## config.mk

```make
export PLATFORM = ihp-sg13g2
export DESIGN_NAME = input_port_controller_flat
export DESIGN_NICKNAME = d
export VERILOG_FILES = /design/src/rtl/input_port_if.sv /design/src/rtl/input_port_controller.sv /design/src/flat_wrapper.sv
export SDC_FILE = /design/constraint.sdc
export NUM_CORES = 1
export LEC_CHECK = 0
export BUFFER_PORTS_ARGS = -buffer_cell sg13g2_buf_2
export CAP_MARGIN = 40
export CORE_ASPECT_RATIO = 0.75
export CORE_MARGIN = 22
export CORE_UTILIZATION = 25
export CTS_BUF_LIST = sg13g2_buf_8
export CTS_CLUSTER_DIAMETER = 80
export DETAILED_ROUTE_END_ITERATION = 12
export REMOVE_ABC_BUFFERS = 1
export SYNTH_ARGS = -nofsm -noshare
export SYNTH_HDL_FRONTEND = slang
export SYNTH_SLANG_ARGS = --single-unit
```

## constraint.sdc

```tcl
create_clock -name clk -period 1.5 [get_ports clk]
set_clock_uncertainty 0.2 [all_clocks]
set_input_delay 0.075 -clock clk [delete_from_list [all_inputs] [get_ports clk]]
set_output_delay 0.075 -clock clk [all_outputs]
set_load 0.01 [all_outputs]
```

## src/rtl/input_port_if.sv

```systemverilog
// Link-side and switch-side handshake bundle of one router input port.
interface input_port_if #(
  parameter int DATA_WIDTH    = 16,
  parameter int REQUEST_WIDTH = 3
);
  logic [DATA_WIDTH-1:0]    data_in;
  logic                     valid_in;
  logic                     ready_in;
  logic [DATA_WIDTH-1:0]    data_out;
  logic                     valid_out;
  logic                     ready_out;
  logic                     routeReserveRequestValid;
  logic [REQUEST_WIDTH-1:0] routeReserveRequest;
  logic                     routeReserveStatus;
  logic                     routeRelieve;

  modport slave (
    input  data_in, valid_in, ready_out, routeReserveStatus,
    output ready_in, data_out, valid_out, routeReserveRequestValid,
           routeReserveRequest, routeRelieve
  );

  modport master (
    output data_in, valid_in, ready_out, routeReserveStatus,
    input  ready_in, data_out, valid_out, routeReserveRequestValid,
           routeReserveRequest, routeRelieve
  );
endinterface

```

## src/rtl/input_port_controller.sv

```systemverilog
// Router input port: flit FIFO, XY route decode, path reserve/forward/relieve FSM.
// Optional INPUT_PORT_DROP_COUNT_EN adds a saturating count of discarded stray flits.
module input_port_controller #(
  parameter int DATA_WIDTH    = 16,
  parameter int COORD_WIDTH   = 3,
  parameter int CUR_X         = 0,
  parameter int CUR_Y         = 0,
  parameter int DEPTH         = 4,
  parameter int REQUEST_WIDTH = 3
) (
  input  logic       clk,
  input  logic       rst,
  input_port_if.slave port
`ifdef INPUT_PORT_DROP_COUNT_EN
  ,
  output logic [7:0] drop_count
`endif
);

  localparam int AW = $clog2(DEPTH);
  localparam logic [COORD_WIDTH-1:0]   CX          = COORD_WIDTH'(CUR_X);
  localparam logic [COORD_WIDTH-1:0]   CY          = COORD_WIDTH'(CUR_Y);
  localparam logic [REQUEST_WIDTH-1:0] ROUTE_NORTH = REQUEST_WIDTH'(0);
  localparam logic [REQUEST_WIDTH-1:0] ROUTE_SOUTH = REQUEST_WIDTH'(1);
  localparam logic [REQUEST_WIDTH-1:0] ROUTE_WEST  = REQUEST_WIDTH'(2);
  localparam logic [REQUEST_WIDTH-1:0] ROUTE_EAST  = REQUEST_WIDTH'(3);
  localparam logic [REQUEST_WIDTH-1:0] ROUTE_LOCAL = REQUEST_WIDTH'(4);

  typedef enum logic [1:0] {IDLE, REQUEST, FORWARD, RELIEVE} state_t;

  function automatic logic [REQUEST_WIDTH-1:0] xy_route(input logic [2*COORD_WIDTH-1:0] coords);
    logic [COORD_WIDTH-1:0] dx;
    logic [COORD_WIDTH-1:0] dy;
    dx = coords[2*COORD_WIDTH-1:COORD_WIDTH];
    dy = coords[COORD_WIDTH-1:0];
    if (dx > CX)      return ROUTE_EAST;
    else if (dx < CX) return ROUTE_WEST;
    else if (dy > CY) return ROUTE_NORTH;
    else if (dy < CY) return ROUTE_SOUTH;
    else              return ROUTE_LOCAL;
  endfunction

  logic [DATA_WIDTH-1:0]    mem [DEPTH];
  logic [AW:0]              wr_ptr, rd_ptr;
  logic                     empty, full, push, pop, discard;
  logic [DATA_WIDTH-1:0]    head_flit;
  logic [1:0]               head_type;
  state_t                   state, state_next;
  logic                     req_load, req_clear;
  logic [REQUEST_WIDTH-1:0] req_reg;
  logic [REQUEST_WIDTH-1:0] route_p0;
  logic                     vld_p0;

  assign empty     = (wr_ptr == rd_ptr);
  assign full      = (wr_ptr[AW] != rd_ptr[AW]) && (wr_ptr[AW-1:0] == rd_ptr[AW-1:0]);
  assign push      = port.valid_in && !full;
  assign head_flit = mem[rd_ptr[AW-1:0]];
  assign head_type = head_flit[DATA_WIDTH-1:DATA_WIDTH-2];

  always_ff @(posedge clk) begin
    if (rst) begin
      wr_ptr <= '0;
      rd_ptr <= '0;
    end else begin
      if (push) wr_ptr <= wr_ptr + 1'b1;
      if (pop)  rd_ptr <= rd_ptr + 1'b1;
    end
  end

  always_ff @(posedge clk) begin
    if (push) mem[wr_ptr[AW-1:0]] <= port.data_in;
  end

  // Stage p0: route decode of a waiting head flit, registered before the request is raised
  always_ff @(posedge clk) begin
    if (rst) vld_p0 <= 1'b0;
    else     vld_p0 <= (state == IDLE) && !empty && head_type[0];
  end

  always_ff @(posedge clk) begin
    route_p0 <= xy_route(head_flit[2*COORD_WIDTH-1:0]);
  end

  always_ff @(posedge clk) begin
    if (rst) state <= IDLE;
    else     state <= state_next;
  end

  always_comb begin
    state_next = state;
    pop        = 1'b0;
    discard    = 1'b0;
    req_load   = 1'b0;
    req_clear  = 1'b0;
    case (state)
      IDLE: begin
        // Body/tail with no owning head: drop it so it cannot stall the port
        if (!empty && !head_type[0]) begin
          pop     = 1'b1;
          discard = 1'b1;
        end else if (vld_p0) begin
          req_load   = 1'b1;
          state_next = REQUEST;
        end
      end
      REQUEST: if (port.routeReserveStatus) state_next = FORWARD;
      FORWARD: begin
        if (!empty && port.ready_out) begin
          pop = 1'b1;
          if (head_type[1]) state_next = RELIEVE;
        end
      end
      RELIEVE: begin
        req_clear  = 1'b1;
        state_next = IDLE;
      end
      default: state_next = IDLE;
    endcase
  end

  always_ff @(posedge clk) begin
    if (rst || req_clear) req_reg <= '0;
    else if (req_load)    req_reg <= route_p0;
  end

  assign port.ready_in                 = !full;
  assign port.valid_out                = (state == FORWARD) && !empty;
  assign port.data_out                 = port.valid_out ? head_flit : '0;
  assign port.routeReserveRequestValid = (state == REQUEST);
  assign port.routeReserveRequest      = req_reg;
  assign port.routeRelieve             = (state == RELIEVE);

`ifdef INPUT_PORT_DROP_COUNT_EN
  function automatic logic [7:0] sat_inc(input logic [7:0] v);
    return (v == 8'hFF) ? v : v + 8'd1;
  endfunction

  always_ff @(posedge clk) begin
    if (rst)          drop_count <= 8'd0;
    else if (discard) drop_count <= sat_inc(drop_count);
  end
`endif

endmodule

```

## src/flat_wrapper.sv

```systemverilog
// flat-port wrapper written by rule: the top's interface ports become plain ports
module input_port_controller_flat 
#(
  parameter int DATA_WIDTH    = 16,
  parameter int COORD_WIDTH   = 3,
  parameter int CUR_X         = 0,
  parameter int CUR_Y         = 0,
  parameter int DEPTH         = 4,
  parameter int REQUEST_WIDTH = 3
)
  (clk, rst, port_data_in, port_valid_in, port_ready_out, port_routeReserveStatus, port_ready_in, port_data_out, port_valid_out, port_routeReserveRequestValid, port_routeReserveRequest, port_routeRelieve);
  input_port_if #(.DATA_WIDTH(DATA_WIDTH), .REQUEST_WIDTH(REQUEST_WIDTH)) port_i ();
  input  logic clk;
  input  logic rst;
  input wire logic [$bits(port_i.data_in)-1:0] port_data_in;
  input wire logic [$bits(port_i.valid_in)-1:0] port_valid_in;
  input wire logic [$bits(port_i.ready_out)-1:0] port_ready_out;
  input wire logic [$bits(port_i.routeReserveStatus)-1:0] port_routeReserveStatus;
  output wire logic [$bits(port_i.ready_in)-1:0] port_ready_in;
  output wire logic [$bits(port_i.data_out)-1:0] port_data_out;
  output wire logic [$bits(port_i.valid_out)-1:0] port_valid_out;
  output wire logic [$bits(port_i.routeReserveRequestValid)-1:0] port_routeReserveRequestValid;
  output wire logic [$bits(port_i.routeReserveRequest)-1:0] port_routeReserveRequest;
  output wire logic [$bits(port_i.routeRelieve)-1:0] port_routeRelieve;
  assign port_i.data_in = port_data_in;
  assign port_i.valid_in = port_valid_in;
  assign port_i.ready_out = port_ready_out;
  assign port_i.routeReserveStatus = port_routeReserveStatus;
  assign port_ready_in = port_i.ready_in;
  assign port_data_out = port_i.data_out;
  assign port_valid_out = port_i.valid_out;
  assign port_routeReserveRequestValid = port_i.routeReserveRequestValid;
  assign port_routeReserveRequest = port_i.routeReserveRequest;
  assign port_routeRelieve = port_i.routeRelieve;
  input_port_controller #(.DATA_WIDTH(DATA_WIDTH), .COORD_WIDTH(COORD_WIDTH), .CUR_X(CUR_X), .CUR_Y(CUR_Y), .DEPTH(DEPTH), .REQUEST_WIDTH(REQUEST_WIDTH)) u_core (.clk(clk), .rst(rst), .port(port_i));
endmodule
```

==> flow_summary_export.csv, run 1 <==
group,metric,value,unit
run_status,status,"complete, but fails checks",
run_status,violations,"fanout limit",
final_layout,drive_gt1_share,23.4,%
setup_path,crit_type,"flop to output pin",
final_layout,syn_to_final_growth,28.7,%
grt,grt_max_degree,17,
worst_hold_path,worstHoldStart,"u_core.mem[1][6]",
final_layout,nNetsFinal,449,
setup_path,r2r_cells,7,
worst_hold_path,whs_path_depth,1,
floorplanning,coreArea,0.0262,mm2
timing,fin_crit,1.42,ns
synth,synth_xor_xnor_area_share,1.97,%
route,via_per_inst,5.31,
grt,gr-total-overflow,0,
timing,slew_headroom,92.4,%
grt,grt_first_pass_wirelength,18.1,mm
clock_tree,clkSinkCount,79,
setup_path,worstPathMaxFanout,7,
synth,yosysWarnings,1,
setup_path,cp.required,1.22,ns
route,vias,2269,
route,first_pass_iters,4,
timing,setup_viol,0,
placed_design,port_buffers,43,
clock_tree,clk_path_buf_depth,2,
setup_path,worstSetupStartpointType,"flop",
placed_design,dp_slack,0.0559,ns
timing,fanout_violations,1,
synth,synth_comb_area_leader,"multiplexers",
clock_tree,clkTransAtPathRegs,0.03,ns
worst_hold_path,hp-class,"flop to flop",
floorplanning,ios,44,
route,drt_wl_total,11.8,mm
timing,slew_viol_final,0,
synth,synth.avg_cell_area,26.2,um2
clock_tree,cts_tree,"done",
timing,rsz0062_at_grt,"true",
route,wl_per_cell,27.6,um
final_layout,final_common_cell,"tiehi",
synth,synth_compound_area_share,0.903,%
floorplanning,die-height,185,um
timing,setup_tns,0,ns
timing,hold_violations,0,
setup_path,rrSetupSlack,0.08,ns
timing,worst_slew_pin_slew,0.191,ns
floorplanning,nWellTaps,0,
timing,fin_crit_sh,95.0,%
setup_path,endpoint_kind,"output pin",
synth,yosysSeqAreaShare,58.4,%
grt,grt_util_all_layers,3.86,%
floorplanning,floorplan.initialDensity,25.3,%
route,drt-initial-drc-count,84,
setup_path,cp_slowest_cell,"dfrbpq_1",
synth,synth.ff_latch_count,79,
final_layout,antenna_cells,0,
worst_hold_path,min_to,"u_core.mem[1][6]",
timing,timing.fmax,702,MHz
synth,syn_area,0.00663,mm2
setup_path,rr_startpoint,"u_core.rd_ptr[1]",
synth,synthCells,253,
synth,yosysUniqueCellTypes,29,
setup_path,max_stage_delay,0.22,ns
synth,synth-simple-area-share,7.34,%
pwr,leakage,1.16,uW
floorplanning,die_x,232,um
grt,grt_pass1_vias,2570,
pwr,power_density,784,mW/mm2
setup_path,worstPathArrival,1.15,ns
run,maxCapViolations,0,
floorplanning,fp.dieArea,0.0429,mm2
clock_tree,h-tree-depth,4,
placed_design,place_congestion,0.500,
grt,antenna_found_initial,0,
synth,synth.area.mux_share,28.0,%
setup_path,path_cells,"xor2_1, nor3_2, nor2b_2, buf_4, and2_1, buf_2",
placed_design,hpwlAfterDp,9.07,mm
pwr,ir_drop,9620,uV
route,route.detailed.drc,0,
setup_path,rr_endpoint,"u_core.mem[0][12]",
pwr,finalPower,6690,uW
final_layout,layout_common_cells,"tiehi (79), dfrbpq_1 (77), mux2_1 (51)",
timing,holdWs,0.116,ns
clock_tree,cts_made_buffers,17,
clock_tree,ctsRootBufferMaster,"buf_8",
final_layout,finish.utilization,32.5,%
route,ant_nets,0,
clock_tree,insertion_delay,0.23,ns
timing,worst_slack,0.0756,ns
floorplanning,num_rows,37,
==> per-layer routing <==
layer,routed length (um),up-vias,global-route usage [%]
Metal2,6170,998,9.10
Metal4,78,0,0
Metal1,-,1250,-
Metal3,5510,21,6.64
Metal5,0,-,0
==> Yosys cell counts <==
library cell	n	area, um2
a21oi_1	4	36.3
a221oi_1	1	14.5
and2_1	17	154
buf_1	6	43.5
buf_2	7	63.5
buf_4	1	14.5
buf_8	3	70.8
dfrbpq_1	79	3870
inv_1	5	27.2
mux2_1	51	925
mux2_2	16	319
mux4_1	16	610
nand2_1	4	29.0
nand2_2	1	10.9
nand2b_1	2	18.1
nand3_1	2	18.1
nand4_1	2	21.8
nor2_1	9	65.3
nor2b_1	5	45.4
nor3_1	4	36.3
nor3_2	1	16.3
nor4_1	3	32.7
o21ai_1	1	9.07
or2_2	1	10.9
or3_1	1	12.7
or3_2	1	14.5
tiehi	1	7.26
xnor2_1	5	72.6
xor2_1	4	58.1
==> area by class of cell <==
class | instances | area (um2)
timing repair buffer | 95 | 1110
fill | 1691 | 17700
clock buffer | 17 | 401
sequential | 79 | 3870
multi-input combinational | 151 | 2550
clock inverter | 1 | 5.44
tie | 79 | 573
inverter | 5 | 27.2
==> worst max-delay path: cells and delay by family (launching register included) <==
kind / cells / cell delay [ns]
xor gates and xnor gates: 1 / 0.15
and+or+nand+nor: 3 / 0.31
buffers and inverters: 2 / 0.25
DFF: 1 / 0.22
==> cells by family (layout without fill, tap and decap cells) <==
kind of cell              Yosys count  count (layout)
muxes                              83              83
DFF                                79              79
and+or+nand+nor                    53              53
buffers and inverters              22             118
xor gates and xnor gates            9               9
AOI/OAI and AO/OA                   6               6
other                               1              79
==> state kept, by name (all words and copies together), names as in the netlist, named ones only <==
| name | flops |
|---|---|
| u_core.state | 2 |
| u_core.mem | 64 |
| u_core.route_p0 | 2 |
| u_core.port.routeReserveRequest | 2 |
| u_core.wr_ptr | 3 |
| u_core.rd_ptr | 3 |
| u_core.vld_p0 | 1 |
==> stage by stage <==
stage | instance area, um2 | cells
after floorplan | 7000 | 314
after global placement | 7680 | 383
after detailed placement | 7680 | 383
after CTS | 8450 | 421
after global routing | 8530 | 427
final | 8530 | 427
==> timing repair <==
| action | 4_1_cts | 5_1_grt |
|---|---|---|
| endpoints found under the hold margin | 73 | 0 |
| setup endpoints to repair | 14 | 39 |
| setup buffers | 0 | 6 |
| resized for setup | 6 | 6 |
| hold buffers | 20 | 0 |
| pin swaps | 0 | 2 |
==> worst max path at each step <==
stage,startpoint,to,slack (ns),cells after the start
2_1_floorplan,u_core.wr_ptr[1],u_core.wr_ptr[2],-0.39,5
3_3_place_gp,u_core.rd_ptr[1],u_core.mem[0][10],0.08,6
3_5_place_dp,u_core.rd_ptr[1],u_core.mem[0][10],0.06,6
4_1_cts,u_core.state[1],port_data_out[9],0.008,5
5_1_grt,u_core.rd_ptr[2],port_data_out[7],-0.03,6
6_report,u_core.rd_ptr[2],port_data_out[14],0.08,6
==> where the power goes <==
group	internal, uW	switching (uW)
Sequential	3770	236
Combinational	860	465
Clock	825	532
Power figures use the tool's default switching activity.
==> run 2: changes to the inputs <==
Settings changed: CELL_PAD_IN_SITES_DETAIL_PLACEMENT from default to 0, CELL_PAD_IN_SITES_GLOBAL_PLACEMENT from default to 2, PLACE_DENSITY_LB_ADDON from default to 0.1.
==> run 2 against run 1 <==
  * The flow still finishes with violations (fanout limit)
  * First-iteration DRC count decreased by 24%
  * Die area stayed put
  * Combinational power is essentially flat
  * Global-route usage is 0.28 points higher
  * Register-to-register slack about the same
  * Routed wire length rose by 4.7%
  * Critical path depth grew 1
  * Clock-buffer cell count is the same
  * Final cell count rose by 0.47%
  * Via count down 0.79%
  * Flip-flop and latch count unchanged
  * Largest cell class unchanged
==> flow_summary_export.csv, run 2 (synthesis results as in run 1) <==
group,metric,value,unit
setup_path,cp.required,1.41,ns
pwr,ir_drop,7890,uV
grt,grt_pass1_vias,2694,
route,route.detailed.drc,0,
final_layout,finish.utilization,32.7,%
route,first_pass_iters,4,
floorplanning,floorplan.initialDensity,25.3,%
pwr,finalPower,6700,uW
route,wl_per_cell,28.7,um
final_layout,multi_input_area,0.00255,mm2
setup_path,max_stage_delay,0.20,ns
timing,setup_viol,0,
floorplanning,ios,44,
grt,grt_util_all_layers,4.15,%
timing,hold_violations,0,
setup_path,worstSetupStartpointType,"flop",
final_layout,antenna_cells,0,
setup_path,worstPathMaxFanout,5,
worst_hold_path,whs_path_depth,1,
setup_path,crit_type,"flop to flop",
route,drt_wl_total,12.3,mm
pwr,power_density,779,mW/mm2
setup_path,endpoint_kind,"flop",
setup_path,rr_startpoint,"u_core.rd_ptr[1]",
grt,grt_first_pass_wirelength,19.1,mm
floorplanning,num_rows,37,
timing,fin_crit,1.43,ns
route,wl_metal4,21,um
clock_tree,h-tree-depth,4,
floorplanning,die_x,232,um
worst_hold_path,min_to,"u_core.mem[2][4]",
route,via_per_inst,5.25,
run_status,status,"complete, but fails checks",
run_status,violations,"fanout limit",
route,metal2Wirelength,6.04,mm
route,metal3WireLength,6.25,mm
placed_design,hpwlAfterDp,9.15,mm
final_layout,drive_gt1_share,25.4,%
setup_path,r2r_cells,7,
timing,slew_viol_final,0,
route,drt-initial-drc-count,64,
grt,antenna_found_initial,0,
grt,grt_max_degree,17,
route,ant_nets,0,
clock_tree,clkSinkCount,79,
clock_tree,clkTransAtPathRegs,0.03,ns
setup_path,rrSetupSlack,0.07,ns
floorplanning,die-height,185,um
placed_design,port_buffers,43,
pwr,leakage,1.15,uW
run,maxCapViolations,0,
timing,timing.fmax,699,MHz
final_layout,syn_to_final_growth,29.6,%
clock_tree,cts_tree,"done",
clock_tree,insertion_delay,0.23,ns
clock_tree,ctsRootBufferMaster,"buf_8",
grt,gr-total-overflow,0,
final_layout,largest_reg_flops,64,
setup_path,path_cells,"xor2_1, or3_2, nand2_2, nor3_2, buf_8, buf_2, mux2_2",
worst_hold_path,worstHoldStart,"u_core.mem[2][4]",
worst_hold_path,hp-class,"flop to flop",
final_layout,regArea,0.00388,mm2
timing,fanout_violations,1,
route,vias,2251,
setup_path,cp_slowest_cell,"dfrbpq_2",
setup_path,worstPathArrival,1.34,ns
final_layout,fillers,1708,
timing,worst_slew_pin_slew,0.234,ns
timing,fin_crit_sh,95.4,%
floorplanning,coreArea,0.0262,mm2
setup_path,rr_endpoint,"u_core.mem[0][8]",
final_layout,final_common_cell,"tiehi",
final_layout,layout_common_cells,"tiehi (79), dfrbpq_1 (74), mux2_1 (51), buf_2 (51), buf_8 (26)",
clock_tree,cts_made_buffers,17,
final_layout,nNetsFinal,451,
floorplanning,fp.dieArea,0.0429,mm2
timing,slew_headroom,90.7,%
clock_tree,clk_path_buf_depth,2,
floorplanning,nWellTaps,0,
placed_design,place_congestion,0.485,
==> run 2: worst max path at each step <==
stage	start	endpoint	slack (ns)	cells past startpoint
after floorplan	u_core.wr_ptr[1]	u_core.wr_ptr[2]	-0.39	5
after global routing	u_core.rd_ptr[1]	u_core.mem[1][13]	-0.0002	6
final	u_core.rd_ptr[1]	u_core.mem[0][8]	0.07	7
after CTS	flop	port_data_out[10]	0.007	5
after global placement	u_core.rd_ptr[1]	u_core.mem[3][8]	-0.02	6
after detailed placement	u_core.rd_ptr[1]	u_core.mem[0][0]	0.01	6
==> run 2: final cells by class <==
class,count,area share [%]
sequential,79,45.1
clock buffer,17,4.67
timing repair buffer,97,13.5
tie,79,6.67
clock inverter,1,0.0633
inverter,5,0.317
multi-input combinational,151,29.6
==> run 2: report_power, final <==
part / internal [uW] / switching (uW)
combinational: 859 / 454
sequential: 3770 / 227
clock: 826 / 560
total: 5460 / 1240
==> run 2: worst max-delay path: cells and delay by family (launching register included) <==
family	cells	cell delay, ns
mux	1	0.19
flops	1	0.20
buf+inv	2	0.23
simple gates	3	0.35
xor+xnor	1	0.14
==> run 2: metrics by stage <==
stage	setup slack [ns]	hold WS [ns]	cell area, um2	std cells	setup TNS [ns]
floorplan	-0.386	-0.0723	7000	314	-13.86
global placement	-0.0153	0.0491	7690	385	-0.0898
detailed placement	0.00990	0.0560	7690	385	0
CTS	0.00692	0.119	8500	426	0
global route	-0.000220	0.127	8590	429	-0.000220
finish	0.0685	0.116	8590	429	0
==> run 2: repair_timing <==
action,4_1_cts,5_1_grt
endpoints found under the hold margin,70,0
hold buffers,21,0
pin swaps,1,5
gates resized for setup,8,14
setup buffers,2,3
setup endpoints to repair,21,56
==> run 2: metal layers <==
| layer | global-route usage, % | share of wire [%] | vias up |
|---|---|---|---|
| Metal1 | - | - | 1257 |
| Metal2 | 8.99 | 49 | 992 |
| Metal3 | 7.72 | 51 | 2 |
| Metal4 | 0 | 0.17 | 0 |
| Metal5 | 0 | 0 | - |
==> run 3: changes to the inputs <==
--- a/config.mk
+++ b/config.mk
@@ -11,6 +11,5 @@
 export CELL_PAD_IN_SITES_GLOBAL_PLACEMENT = 2
 export CORE_ASPECT_RATIO = 0.75
-export CORE_MARGIN = 22
-export CORE_UTILIZATION = 25
+export CORE_UTILIZATION = 30
 export CTS_BUF_LIST = sg13g2_buf_8
 export CTS_CLUSTER_DIAMETER = 80
==> constraint.sdc (replaced) <==
create_clock -name clk -period 1.5 [get_ports clk]
set_clock_uncertainty 0.2 [all_clocks]
set_input_delay 0.15 -clock clk [delete_from_list [all_inputs] [get_ports clk]]
set_output_delay 0.15 -clock clk [all_outputs]
set_load 0.01 [all_outputs]
==> run 3 against run 2 <==
  * The flow still finishes with violations (fanout limit)
  * Clock-buffer cell count unchanged
  * Utilization up 8.7 points
  * Global-route usage is 0.70 points higher
  * Die area down 21%
  * Power grew 2.0%
  * Sequential power about the same
  * Combinational power is 11% higher
  * Routed wire length is 6.3% lower
  * Worst hold slack improved by 0.0010 ns
  * Critical path type is now flop to output pin
==> flow_summary_export.csv, run 3 (synthesis results as in run 1) <==
group,metric,value,unit
run_status,status,"complete, but fails checks",
run_status,violations,"fanout limit",
setup_path,worstPathArrival,1.08,ns
pwr,p_sw_share,18.8,%
placed_design,dp_slack,0.0206,ns
route,wl_per_cell,25.9,um
timing,slew_viol_final,0,
floorplanning,num_rows,33,
setup_path,cp.required,1.15,ns
placed_design,placed_area,0.00769,mm2
final_layout,final_common_cell,"tiehi",
worst_hold_path,hp-class,"flop to flop",
floorplanning,die-height,164,um
floorplanning,coreArea,0.0214,mm2
final_layout,finish.utilization,41.4,%
final_layout,drive_gt1_share,25.8,%
pwr,ir_drop,4010,uV
final_layout,antenna_cells,0,
clock_tree,insertion_delay,0.23,ns
setup_path,max_stage_delay,0.19,ns
final_layout,syn_to_final_growth,33.6,%
setup_path,worstSetupStartpointType,"flop",
timing,setup_viol,0,
timing,fanout_violations,1,
setup_path,worst-path-buf-inv,3,
run,maxCapViolations,0,
grt,grt_max_degree,17,
floorplanning,floorplan.initialDensity,31.0,%
pwr,power_density,771,mW/mm2
timing,timing.fmax,699,MHz
grt,gr-total-overflow,0,
timing,worst_slew_pin_slew,0.242,ns
clock_tree,ctsRootBufferMaster,"buf_8",
floorplanning,fp.dieArea,0.0338,mm2
pwr,p_int,5540,uW
final_layout,largest_reg_flops,64,
timing,fin_crit,1.43,ns
setup_path,crit_family,"simple AND/OR/NAND/NOR gates",
timing,setup_tns,0,ns
floorplanning,ios,44,
timing,rsz0062_at_grt,"true",
timing,holdWs,0.117,ns
route,ant_nets,0,
route,drt-initial-drc-count,54,
route,drt_wl_total,11.5,mm
pwr,power.share.clock,20.2,%
route,vias,2279,
clock_tree,cts_made_buffers,17,
timing,slew_headroom,90.3,%
timing,fin_crit_sh,95.4,%
clock_tree,clkSinkCount,79,
placed_design,port_buffers,43,
pwr,pwr-share-comb,21.2,%
placed_design,place_congestion,0.468,
final_layout,nNetsFinal,468,
setup_path,cp_slowest_cell,"dfrbpq_2",
route,via_per_inst,5.11,
grt,grt_first_pass_wirelength,17.5,mm
timing,hold_violations,0,
floorplanning,die_x,207,um
setup_path,crit_type,"flop to output pin",
pwr,p_sw,1280,uW
route,wl_metal4,23,um
grt,grt_pass1_vias,2583,
floorplanning,nWellTaps,0,
placed_design,hpwlAfterDp,8.66,mm
route,route.detailed.drc,0,
setup_path,path_cells,"xor2_1, nor3_2, nor2b_2, buf_8, buf_16, and2_1, buf_2",
grt,grt_util_all_layers,4.85,%
grt,antenna_found_initial,0,
clock_tree,clkTransAtPathRegs,0.03,ns
final_layout,layout_common_cells,"tiehi (79), dfrbpq_1 (75), mux2_1 (51)",
pwr,p_seq_share,58.5,%
setup_path,endpoint_kind,"output pin",
final_layout,final_cell_area,0.00885,mm2
pwr,leakage,0.842,uW
route,metal2Wirelength,5.71,mm
clock_tree,clk_path_buf_depth,2,
route,first_pass_iters,4,
timing,worst_slack,0.0695,ns
clock_tree,cts_tree,"done",
clock_tree,h-tree-depth,4,
setup_path,worstPathMaxFanout,8,
route,metal3WireLength,5.81,mm
[run 3: cell count changes in the layout (fill, tap and decap cells not counted), sizes merged]
cell	before	now
buf	93	111
dlygate4sd2	1	0
[run 3: per-stage QoR]
step | power [uW] | std cells
6_report | 6830 | 446
5_1_grt | 7160 | 446
4_1_cts | 6790 | 427
3_5_place_dp | 5280 | 386
3_3_place_gp | 5300 | 386
2_1_floorplan | 4920 | 314
[run 3: final cells by class]
cell class | instances | area, um2
Clock buffer | 17 | 401
Tie cell | 79 | 573
Inverter | 5 | 27.2
Clock inverter | 1 | 5.44
Timing Repair Buffer | 114 | 1390
Sequential cell | 79 | 3880
Multi-Input combinational cell | 151 | 2580
Fill cell | 1296 | 12500
[run 3: final timing paths]
kind                         start                end  slack (ns)  cells past startpoint
setup / recovery  u_core.wr_ptr[0]   port_data_out[3]        0.07                      7
hold / removal    u_core.mem[2][8]   u_core.mem[2][8]        0.12                      1
hold reg to reg   u_core.mem[2][8]   u_core.mem[2][8]        0.12                      1
setup reg to reg  u_core.rd_ptr[0]  u_core.mem[3][14]        0.11                      6
[run 3: timing repair]
action | CTS | global route
hold endpoints to repair | 69 | 0
setup endpoints to repair | 17 | 69
pin swaps | 0 | 7
setup buffers | 3 | 23
hold buffers | 20 | 0
gates cloned | 0 | 0
resized for setup | 14 | 26
[run 3: power by group through the flow]
stage / sequential (uW) / combinational [uW] / clock [uW]
2_1_floorplan: 4020 / 903 / 0
3_3_place_gp: 4030 / 1260 / 0
3_5_place_dp: 4030 / 1260 / 0
4_1_cts: 4000 / 1360 / 1430
5_1_grt: 4060 / 1590 / 1510
6_report: 4000 / 1450 / 1380
[run 3: layer usage]
layer   GRT usage [%]  share of wire, %
Metal5              0                 0
Metal3           9.22                50
Metal4              0              0.20
Metal2           10.2                49
